[src/rtl/multicycle_controller.sv]
// Main control FSM of the multicycle RV32I core: sequences fetch/decode/execute/memory/writeback.
// Outputs decode from state (plus MemReady/Zero); memory waits on MemReady and faults after MEM_TIMEOUT idle cycles.
module multicycle_controller #(
  parameter int MEM_TIMEOUT = 255,
  parameter int CNT_W       = 8
) (
  input  logic       clk,
  input  logic       reset,
  input  logic [6:0] op,
  input  logic [2:0] funct3,
  input  logic       funct7b5,
  input  logic       Zero,
  input  logic       MemReady,
  output logic       PCWrite,
  output logic       AdrSrc,
  output logic       MemRead,
  output logic       MemWrite,
  output logic       IRWrite,
  output logic [1:0] ResultSrc,
  output logic [1:0] ALUSrcA,
  output logic [1:0] ALUSrcB,
  output logic       RegWrite,
  output logic [2:0] ALUOp,
  output logic       InstrRetired,
  output logic       Illegal,
  output logic       MemFault
);
  typedef enum logic [3:0] {
    FETCH, DECODE, MEMADR, MEMREAD, MEMWB, MEMWRITE, EXECR, EXECI,
    ALUWB, BRANCH, JAL, JALR, JALRLINK, UPPER, HALT
  } state_t;

  localparam logic [CNT_W-1:0] TIMEOUT = CNT_W'(MEM_TIMEOUT);

  state_t           state, nxt;
  logic [CNT_W-1:0] wait_cnt;
  logic             wait_st, timeout, shift_op, set_illegal;
  logic             pc_w, mem_rd, mem_wr, ir_w, reg_w, retire;
  logic             unused_funct7b5;

  assign unused_funct7b5 = funct7b5;

  always_comb begin
    wait_st     = (state == FETCH) || (state == MEMREAD) || (state == MEMWRITE);
    // A MemReady arriving in the timeout cycle still completes the access.
    timeout     = (MEM_TIMEOUT > 0) && wait_st && !MemReady && (wait_cnt == TIMEOUT);
    shift_op    = (funct3 == 3'b001) || (funct3 == 3'b101);
    nxt         = state;
    set_illegal = 1'b0;
    pc_w        = 1'b0;
    mem_rd      = 1'b0;
    mem_wr      = 1'b0;
    ir_w        = 1'b0;
    reg_w       = 1'b0;
    retire      = 1'b0;
    AdrSrc      = 1'b0;
    ResultSrc   = 2'b00;
    ALUSrcA     = 2'b00;
    ALUSrcB     = 2'b00;
    ALUOp       = 3'b000;
    case (state)
      FETCH: begin
        mem_rd    = !timeout;
        ResultSrc = 2'b10;
        ALUSrcB   = 2'b10;
        if (timeout) nxt = HALT;
        else if (MemReady) begin
          ir_w = 1'b1;
          pc_w = 1'b1;
          nxt  = DECODE;
        end
      end
      DECODE: begin
        ALUSrcA = 2'b01;
        ALUSrcB = 2'b01;
        case (op)
          7'b0000011, 7'b0100011: nxt = MEMADR;
          7'b0110011:             nxt = EXECR;
          7'b0010011:             nxt = EXECI;
          7'b1100011:             nxt = BRANCH;
          7'b1101111:             nxt = JAL;
          7'b1100111: begin
            if (funct3 == 3'b000) nxt = JALR;
            else begin
              nxt         = HALT;
              set_illegal = 1'b1;
            end
          end
          7'b0110111, 7'b0010111: nxt = UPPER;
          default: begin
            nxt         = HALT;
            set_illegal = 1'b1;
          end
        endcase
      end
      MEMADR: begin
        ALUSrcA = 2'b10;
        ALUSrcB = 2'b01;
        nxt     = op[5] ? MEMWRITE : MEMREAD;
      end
      MEMREAD: begin
        AdrSrc = 1'b1;
        mem_rd = !timeout;
        if (timeout) nxt = HALT;
        else if (MemReady) nxt = MEMWB;
      end
      MEMWB: begin
        ResultSrc = 2'b01;
        reg_w     = 1'b1;
        retire    = 1'b1;
        nxt       = FETCH;
      end
      MEMWRITE: begin
        AdrSrc = 1'b1;
        mem_wr = !timeout;
        if (timeout) nxt = HALT;
        else if (MemReady) begin
          retire = 1'b1;
          nxt    = FETCH;
        end
      end
      EXECR, EXECI: begin
        ALUSrcA = 2'b10;
        ALUSrcB = (state == EXECI) ? 2'b01 : 2'b00;
        ALUOp   = shift_op ? 3'b011 : 3'b010;
        nxt     = ALUWB;
      end
      ALUWB: begin
        reg_w  = 1'b1;
        retire = 1'b1;
        nxt    = FETCH;
      end
      BRANCH: begin
        ALUSrcA = 2'b10;
        ALUOp   = 3'b001;
        case (funct3)
          3'b000: begin
            pc_w   = Zero;
            retire = 1'b1;
            nxt    = FETCH;
          end
          3'b001: begin
            pc_w   = !Zero;
            retire = 1'b1;
            nxt    = FETCH;
          end
          default: begin
            nxt         = HALT;
            set_illegal = 1'b1;
          end
        endcase
      end
      JAL: begin
        pc_w    = 1'b1;
        ALUSrcA = 2'b01;
        ALUSrcB = 2'b10;
        nxt     = ALUWB;
      end
      JALR: begin
        ALUSrcA   = 2'b10;
        ALUSrcB   = 2'b01;
        ResultSrc = 2'b10;
        pc_w      = 1'b1;
        nxt       = JALRLINK;
      end
      JALRLINK: begin
        ALUSrcA = 2'b01;
        ALUSrcB = 2'b10;
        nxt     = ALUWB;
      end
      UPPER: begin
        ALUSrcB = 2'b01;
        if (op[5]) ALUOp = 3'b100;
        else ALUSrcA = 2'b01;
        nxt = ALUWB;
      end
      default: nxt = HALT;
    endcase
  end

  assign PCWrite      = reset & pc_w;
  assign MemRead      = reset & mem_rd;
  assign MemWrite     = reset & mem_wr;
  assign IRWrite      = reset & ir_w;
  assign RegWrite     = reset & reg_w;
  assign InstrRetired = reset & retire;

  always_ff @(posedge clk) begin
    if (!reset) begin
      state    <= FETCH;
      wait_cnt <= '0;
      Illegal  <= 1'b0;
      MemFault <= 1'b0;
    end else begin
      state <= nxt;
      if (set_illegal) Illegal <= 1'b1;
      if (timeout) MemFault <= 1'b1;
      if (wait_st && (nxt == state) && !MemReady) wait_cnt <= wait_cnt + CNT_W'(1);
      else wait_cnt <= '0;
    end
  end
endmodule

[config.mk]
export PLATFORM = asap7
export DESIGN_NAME = multicycle_controller
export DESIGN_NICKNAME = d
export VERILOG_FILES = /design/src/rtl/multicycle_controller.sv
export SDC_FILE = /design/constraint.sdc
export NUM_CORES = 1
export LEC_CHECK = 0
export ABC_AREA = 1
export BUFFER_PORTS_ARGS = -buffer_cell BUFx3_ASAP7_75t_R
export CAP_MARGIN = 15
export CORE_MARGIN = 1
export CORE_UTILIZATION = 30
export CORNER = WC
export CTS_BUF_LIST = BUFx2_ASAP7_75t_R
export CTS_CLUSTER_DIAMETER = 40
export DETAILED_ROUTE_END_ITERATION = 7
export GPL_ROUTABILITY_DRIVEN = 0
export PLACE_DENSITY = 0.58
export SKIP_LAST_GASP = 1
export SLEW_MARGIN = 20
export SYNTH_ARGS = -nofsm -noshare
export SYNTH_HDL_FRONTEND = slang
export SYNTH_SLANG_ARGS = --single-unit
[constraint.sdc]
# times in ps, capacitances in fF
create_clock -name clk -period 490 [get_ports clk]
set_clock_uncertainty 10 [all_clocks]
set_input_delay 24.5 -clock clk [delete_from_list [all_inputs] [get_ports clk]]
set_output_delay 24.5 -clock clk [all_outputs]
set_load 2 [all_outputs]
Yosys cells after proc, flatten, opt, wreduce, memory -nomap -nowiden

Index checks and enable logic that the tools add are counted.

Add/sub/neg operators: 1
Equal/unequal tests: 26
Multiplexer cells: 34
Bitwise operators: 6
Reductions and logical operators: 28

Operator list:

| kind                  | number |
|---|---|
| $pmux W4 S9           | 1 |
| $mux W4               | 7 |
| $pmux W4 S7           | 1 |
| $eq A4 B4 Y1 const B  | 6 |
| $eq A7 B6 Y1 const B  | 3 |
| $eq A7 B7 Y1 const B  | 3 |
| $reduce_or A2 Y1      | 9 |
| $eq A4 B3 Y1 const B  | 4 |
| $eq A7 B5 Y1 const B  | 2 |
| $mux W1               | 13 |
| $pmux W2 S3           | 2 |
| $reduce_or A5 Y1      | 2 |
| $mux W3               | 3 |
| $pmux W3 S3           | 1 |
| $add A8 B1 Y8 const B | 1 |
| $eq A4 B2 Y1 const B  | 2 |
| $eq A8 B8 Y1 const B  | 1 |
| $reduce_or A8 Y1      | 1 |
| $eq A7 B2 Y1 const B  | 1 |
| $and A1 B1 Y1         | 6 |
| $pmux W1 S2           | 3 |
| $pmux W1 S3           | 2 |
| $reduce_or A3 Y1      | 2 |
| $eq A4 B1 Y1 const B  | 1 |
| 11 further kinds      | 18 |

Bits in registers: 14
Bits of input ports: 15
Logic and storage cells: 99

Longest topological paths before layout

Gate-level depths: netlist of run 1.

Word-level depth: 11
Depth in mapped cells: 10
Gate-level depth less buffers: 9

Worst setup path after synthesis of run 1

Ideal clock, no wire load.

Path kind: register to register
From: register state[3]
To: register wait_cnt[0]
Arrival: 379.4 ps
Setup slack: 70.7 ps
Stages on the path, launching flop included: 9
Clock period less this slack: 419.3 ps
Cell sequence: DFFHQNx1 > INVx1 > NOR2x1 > NAND2x1 > AOI21x1 > NAND2x1 > INVx1 > OAI21x1 > NOR2x1

Cells in the longest elaborated chain, start to end: 11
Elaborated cells on any way between the ends: 31

Ends and longest elaborated chain:

| element                                                 | RTL line     | RTL |
|---|---|---|
| start: declaration                                      | 35           | `state_t state, nxt;` |
| start signal: assignment                                | 195          | `state <= nxt;` |
| $eq A4 B2 Y1 / $logic_not A4 Y1 (equally long branches) | 44, 61       |  |
| $logic_or A1 B1 Y1 (2 in series)                        | 44           | `wait_st = (state == FETCH) \|\| (state == MEMREAD) \|\| (state == MEMWRITE);` |
| $logic_and A1 B1 Y1 (2 in series)                       | 46           | `timeout = (MEM_TIMEOUT > 0) && wait_st && !MemReady && (wait_cnt == TIMEOUT);` |
| $mux W4, on equally long branches                       | 66, 104, 116 |  |
| $pmux W4 S9                                             | 61           | `case (state)` |
| $eq A4 B4 Y1                                            | 198          | `if (wait_st && (nxt == state) && !MemReady) wait_cnt <= wait_cnt + CNT_W'(1);` |
| $logic_and A1 B1 Y1 (*) (2 in series)                   | 198          |  |
| $reduce_and A2 Y1 (no source line) (*)                  | n/a          |  |
| end signal: assignment                                  | 198          |  |
| end: declaration                                        | 36           | `logic [CNT_W-1:0] wait_cnt;` |

Mark *: on every way between the ends. The rest lies on a longest branch, timed or not.
A chain may end at the register's enable or synchronous reset.

Final worst setup path of run 1

From: register state[3]
To: output port ALUSrcB[0]

Cells in the longest elaborated chain, start to end: 3
Elaborated cells on any way between the ends: 14

Ends and longest elaborated chain:

| element                                                   | RTL line | RTL |
|---|---|---|
| $eq A4 B4 Y1 (tied with other cells)                      | 61       |  |
| $reduce_or A4 Y1 (no source line) (tied with other cells) | n/a      |  |
| $pmux W2 S3 (*)                                           | 61       |  |
| end: declaration                                          | 21       | `output logic [1:0] ALUSrcB,` |

Marked as above.

==> out/metrics.yaml, run 1 <==
run_status:
  outcome: "complete, no violations"
global_routing:
  grt_max_degree: 9
  grt_pass1_wl_um: 589
  grt_usage_pct: 4.64
  grt_pass1_vias: 1429
  overflow: 0
worst_setup_path:
  start_kind: "flip-flop"
  worstSetupPathType: "flip-flop to primary output"
  cp_common_cell: "BUFx3"
  endpoint_kind: "primary output"
  worst_path_dominant_cell_family: "buffers and inverters"
  max_stage_delay_ps: 90
  worst-path-buf-inv: 4
  path_cells: "BUFx3, NAND2x2, INVx3, NAND2x1, INVx1, AO21x1, OR3x1, BUFx3"
  crit_path_top_delay_cell: "DFFHQNx1"
  cp.arrival_ps: 434
  r2r_setup_slack_ps: 32
  crit_fanout: 5
  worstPathRequired_ps: 456
route:
  wl_per_cell_um: 1.25
  drtIter0Drc: 32
  drt-pass1-iter-count: 2
  ant_nets: 0
  wirelength_um: 336
  drc: 0
  vias: 1416
  viasPerCell: 5.26
logic_synthesis:
  syn_nets: 179
  synth_ff_type: "DFFHQNx1"
  synthCells: 164
  async_flop_share_pct: 0
  ys_warn_count: 1
  synth.distinct_cells: 27
  syn_area_per_cell_sq_um: 0.111
  synth-seq-cells: 14
  yosysSeqAreaShare_pct: 22.4
  syn_area_sq_um: 18.2
floorplan:
  ioPinCount: 33
  die_x_um: 9.79
  coreArea_sq_um: 58.4
  dieArea_sq_um: 95.8
  start_util_pct: 31.2
  rows: 28
  die_y_um: 9.79
cts:
  clkLatencyLatePin_ps: 63
  clock_path_buffers: 2
  clk_pin_slew_worst_paths_ps: 40
  cts_max_level: 1
  numCtsBuffers: 3
  cts_root_buffer: "BUFx2"
  cts_sinks: 14
  cts_tree: "done"
placement:
  placed_cell_area_sq_um: 22.4
  io_buffers: 31
  post-dp-hpwl_um: 289
layout:
  final_area_sq_um: 23.8
  nFillCells: 338
  drive_gt1_share_pct: 37.1
  final_util_pct: 40.8
  nNetsFinal: 229
  multiInputGateArea_sq_um: 12.5
  area_growth_pct: 30.9
  register_area_sq_um: 4.08
  antennaDiodeCount: 0
timing:
  report.final.slew_viol_count: 0
  relSlewSlack_pct: 56.0
  tightest_slew_ps: 141
  fmax_mhz: 2140
  period_share_pct: 95.6
  fin_setup_tns_ps: 0
  fin_hold_ws_ps: 9.64
  fin_crit_ps: 468
  rsz0062_at_grt: "yes"
  hold_viol: 0
  setup_viol_count_final: 0
run:
  drv_cap: 0
pwr:
  power_density_mw_per_mm2: 7840
  peakVddDrop_mv: 1.43
  total_power_mw: 0.187
  leakage_nw: 310
hold_path:
  hold_class: "input pin to flip-flop"
## worst min-delay path, cell delays in order
cell and delay [ps]:
BUFx2 24, BUFx3 35, OAI21x1 14, NAND2x1 11
## through the flow
stage	setup WS, ps	instances
5_1_grt	-0.563	269
2_1_floorplan	70.7	164
3_5_place_dp	45.8	250
6_report	21.7	269
3_3_place_gp	48.3	250
4_1_cts	0.288	262
## state kept, by name, summed over array words and instances (netlist names)
register,flops
Illegal,1
MemFault,1
state,4
wait_cnt,8
## synthesized netlist by cell type (all sizes together) (2+ instances only)
cell	instances	area, sq um
BUF	5	0.437
OAI21	13	1.52
NAND2	19	1.78
INV	26	1.18
DFFHQN	14	4.08
XNOR2	2	0.321
AND2	2	0.175
OA21	4	0.408
NOR3	2	0.321
XOR2	4	0.642
AOI21	6	0.700
NOR2	34	3.15
OR3	3	0.262
AO21	11	0.962
AND3	5	0.437
OA211	2	0.233
NAND3	4	0.642
OR2	3	0.262
## per-layer routing
metal / routed length [um] / vias to the layer above / global-route usage, %
M7: 0 / - / 0
M6: 0 / 0 / 0
M5: 13 / 0 / 1.92
M4: 23 / 16 / 1.21
M3: 150 / 58 / 8.56
M2: 148 / 720 / 10.9
M1: - / 622 / -
## layout by cell type, fill, tap and decap left out, drive strengths merged, types with 3 or more instances in the layout
master,synthesis,layout
NAND2,19,19
OA21,4,4
AOI21,6,6
INV,26,27
NAND3,4,4
NOR2,34,34
OR2,3,3
AO21,11,11
DFFHQN,14,14
XOR2,4,4
AND3,5,5
OR3,3,3
OAI21,13,13
BUF,5,53
## final cells by class
cell class	instances	share of cell area, %
Tap cell	56	6.85
Clock buffer	3	0.918
Multi-Input combinational cell	119	52.4
Clock inverter	1	0.245
Timing Repair Buffer	50	17.4
Sequential cell	14	17.1
Inverter	26	5.02
## logic make-up (layout without fill, tap and decap cells)
logic type	count (synthesis)	in the layout	synth area share [%]
DFF	14	14	22.4
and+or+nand+nor	72	72	38.6
buffers and inverters	31	80	8.89
xor gates and xnor gates	6	6	5.29
AOI/OAI and AO/OA	41	41	24.8
## where the power goes
group          internal, mW  switching [mW]
Combinational        0.0588          0.0712
Sequential           0.0362         0.00609
Clock               0.00533         0.00878
## repair_timing
item / in CTS / in global routing
resized for setup: 1 / 1
hold buffers: 2 / 0
endpoints found under the setup margin: 3 / 4
hold endpoints to repair: 3 / 0
cloned: 0 / 0
pin swaps: 1 / 3
setup buffers: 6 / 8
## final timing paths
kind,from,to,depth (start not counted)
worst max-delay path,state[3],ALUSrcB[0],8
worst min-delay path,reset,state[2],4
worst max register to register,state[2],wait_cnt[5],10
worst min register to register,MemFault,MemFault,1
Note: power is estimated with default switching activity, not from simulation.
==> run 2, diff against run 1 <==
--- a/config.mk
+++ b/config.mk
@@ -9,13 +9,13 @@
 export BUFFER_PORTS_ARGS = -buffer_cell BUFx3_ASAP7_75t_R
 export CAP_MARGIN = 15
 export CORE_MARGIN = 1
-export CORE_UTILIZATION = 30
+export CORE_UTILIZATION = 55
 export CORNER = WC
 export CTS_BUF_LIST = BUFx2_ASAP7_75t_R
 export CTS_CLUSTER_DIAMETER = 40
 export DETAILED_ROUTE_END_ITERATION = 7
 export GPL_ROUTABILITY_DRIVEN = 0
-export PLACE_DENSITY = 0.58
+export PLACE_DENSITY = 0.84
 export SKIP_LAST_GASP = 1
 export SLEW_MARGIN = 20
 export SYNTH_ARGS = -nofsm -noshare
==> run 2 against run 1 <==
- die area shrank 37%
- sequential cell count is the same
- cell count shrank 6.3%
- design area shrank 2.4%
- sequential power grew 2%
- first-iteration DRC count shrank 63%
- routed wire length grew 6.8%
- via count grew 5.8%
- clock power shrank 11%
- combinational power is essentially flat
- largest power group unchanged
==> out/metrics.yaml, run 2 (synthesis results as in run 1) <==
layout:
  register_area_sq_um: 4.10  # +0.36%
  top_regs: "wait_cnt (8), state (4)"
  multiInputGateArea_sq_um: 12.6  # +0.47%
  final_common_cell: "BUFx3"
  antennaDiodeCount: 0  # unchanged
  largest_reg_flops: 8  # unchanged
  drive_gt1_share_pct: 37.1  # +0.054 points
  layout_common_cells: "BUFx3, NOR2x1, INVx1, BUFx2, NAND2x1"
  nNetsFinal: 227  # -0.87%
  nFillCells: 175  # -48%
  final_util_pct: 71.6  # +31 points
  regMostFlops: "wait_cnt"
  area_growth_pct: 27.7
pwr:
  power_density_mw_per_mm2: 8030  # +2.4%
  leakage_nw: 306  # -1.0%
  peakVddDrop_mv: 4.92  # +240%
cts:
  cts_tree: "done"
  clk_pin_slew_worst_paths_ps: 34  # -6 ps
  clkLatencyLatePin_ps: 61  # -2 ps
  cts_max_level: 1  # unchanged
  clock_path_buffers: 2  # unchanged
  cts_root_buffer: "BUFx2"
  numCtsBuffers: 3  # unchanged
  cts_sinks: 14  # unchanged
timing:
  period_share_pct: 96.5  # +0.95 points
  fmax_mhz: 2110  # -0.98%
  relSlewSlack_pct: 56.4  # +0.34 points
  setup_ws_ps: 17.1  # -4.63 ps
  hold_viol: 0  # unchanged
  tightest_slew_ps: 140  # -1.09 ps
  fin_hold_ws_ps: 14.3  # +4.71 ps
  fin_setup_tns_ps: 0  # unchanged
  fin_crit_ps: 473  # +4.63 ps
  setup_viol_count_final: 0  # unchanged
  rsz0062_at_grt: "no"
  report.final.slew_viol_count: 0  # unchanged
route:
  drt-pass1-iter-count: 2  # unchanged
  wl_per_cell_um: 1.42  # +14%
  wl_m3_um: 188  # +25%
  drc: 0  # unchanged
  ant_nets: 0  # unchanged
  wl_m4_um: 39  # +70%
  viasPerCell: 5.94  # +13%
  drtIter0Drc: 12  # -63%
  vias: 1498  # +5.8%
  wirelength_um: 359  # +6.8%
  wl_m2_um: 118  # -20%
run_status:
  outcome: "complete, no violations"
floorplan:
  die_x_um: 7.75  # -21%
  die_y_um: 7.75  # -21%
  coreArea_sq_um: 32.5  # -44%
  dieArea_sq_um: 60.1  # -37%
  start_util_pct: 56.1  # +25 points
  rows: 21  # -25%
  ioPinCount: 33  # unchanged
worst_setup_path:
  start_kind: "flip-flop"
  worstPathRequired_ps: 456  # about the same
  crit_fanout: 5  # unchanged
  cp.arrival_ps: 438  # +5 ps
  worstSetupPathType: "flip-flop to primary output"
  endpoint_kind: "primary output"
placement:
  io_buffers: 31  # unchanged
  place_ws_ps: 33.0  # -12.7 ps
  post-dp-hpwl_um: 298  # +3.3%
global_routing:
  grt_pass1_wl_um: 591  # +0.34%
  grt_max_degree: 9  # unchanged
  grt_usage_pct: 7.45  # +2.8 points
  overflow: 0  # unchanged
  grt_pass1_vias: 1466  # +2.6%
hold_path:
  hold_class: "input pin to flip-flop"
run:
  drv_cap: 0  # unchanged
run 2: changes by cell type in the layout (fill, tap and decap cells not counted), sizes merged:
cell / previous run / this run
INV: 27 / 26
BUF: 53 / 51
run 2: per-stage QoR:
step                instances  power (mW)  cell area (sq um)
floorplan                 164       0.133               18.2
global placement          235       0.162               21.9
detailed placement        235       0.163               21.9
CTS                       245       0.180               22.7
global route              252       0.193               23.2
finish                    252       0.187               23.2
run 2: path summary, 6_finish.rpt:
path | slack (ps) | cells past startpoint | endpoint | from
worst min register to register | 72 | 1 | MemFault | MemFault
worst max register to register | 26 | 10 | wait_cnt[2] | state[2]
worst max-delay path | 17 | 8 | MemRead | state[1]
worst min-delay path | 14 | 4 | state[2] | reset
run 2: layer usage:
metal  track usage [%]  up-vias  share of wire (%)
M1                   -      617                  -
M2                14.1      773                 33
M3                17.1       92                 52
M4                2.68       16                 11
M5                2.13        0                3.3
M6                   0        0                  0
M7                   0        -                  0
run 2: worst max-delay path, cell delays in order (launching register included):
cell and delay [ps]:
DFFHQNx2 116, NAND2x1 39, INVx1 35, OAI21x1 34, AOI21x1 31, NAND2x1 35
NAND2x1 34, NOR2x1 20, BUFx3 31
run 2: repair_timing:
action / CTS / global route
endpoints found under the setup margin: 2 / 2
hold buffers: 2 / 0
setup buffers: 5 / 7
resized for setup: 2 / 0
pin swaps: 0 / 2
hold endpoints to repair: 3 / 0
cloned: 0 / 0
run 2: final cells by class:
cell class                 count  share of cell area [%]
clock buffer                   3                   0.941
multi-input combinational    119                    54.0
inverter                      26                    5.08
timing repair buffer          48                    17.1
sequential                    14                    17.6
tap                           42                    5.27
run 2: where the power goes:
group	internal [mW]	total (mW)	switching [mW]
Sequential	0.0365	0.0433	0.00667
Combinational	0.0579	0.131	0.0726
Clock	0.00492	0.0125	0.00760
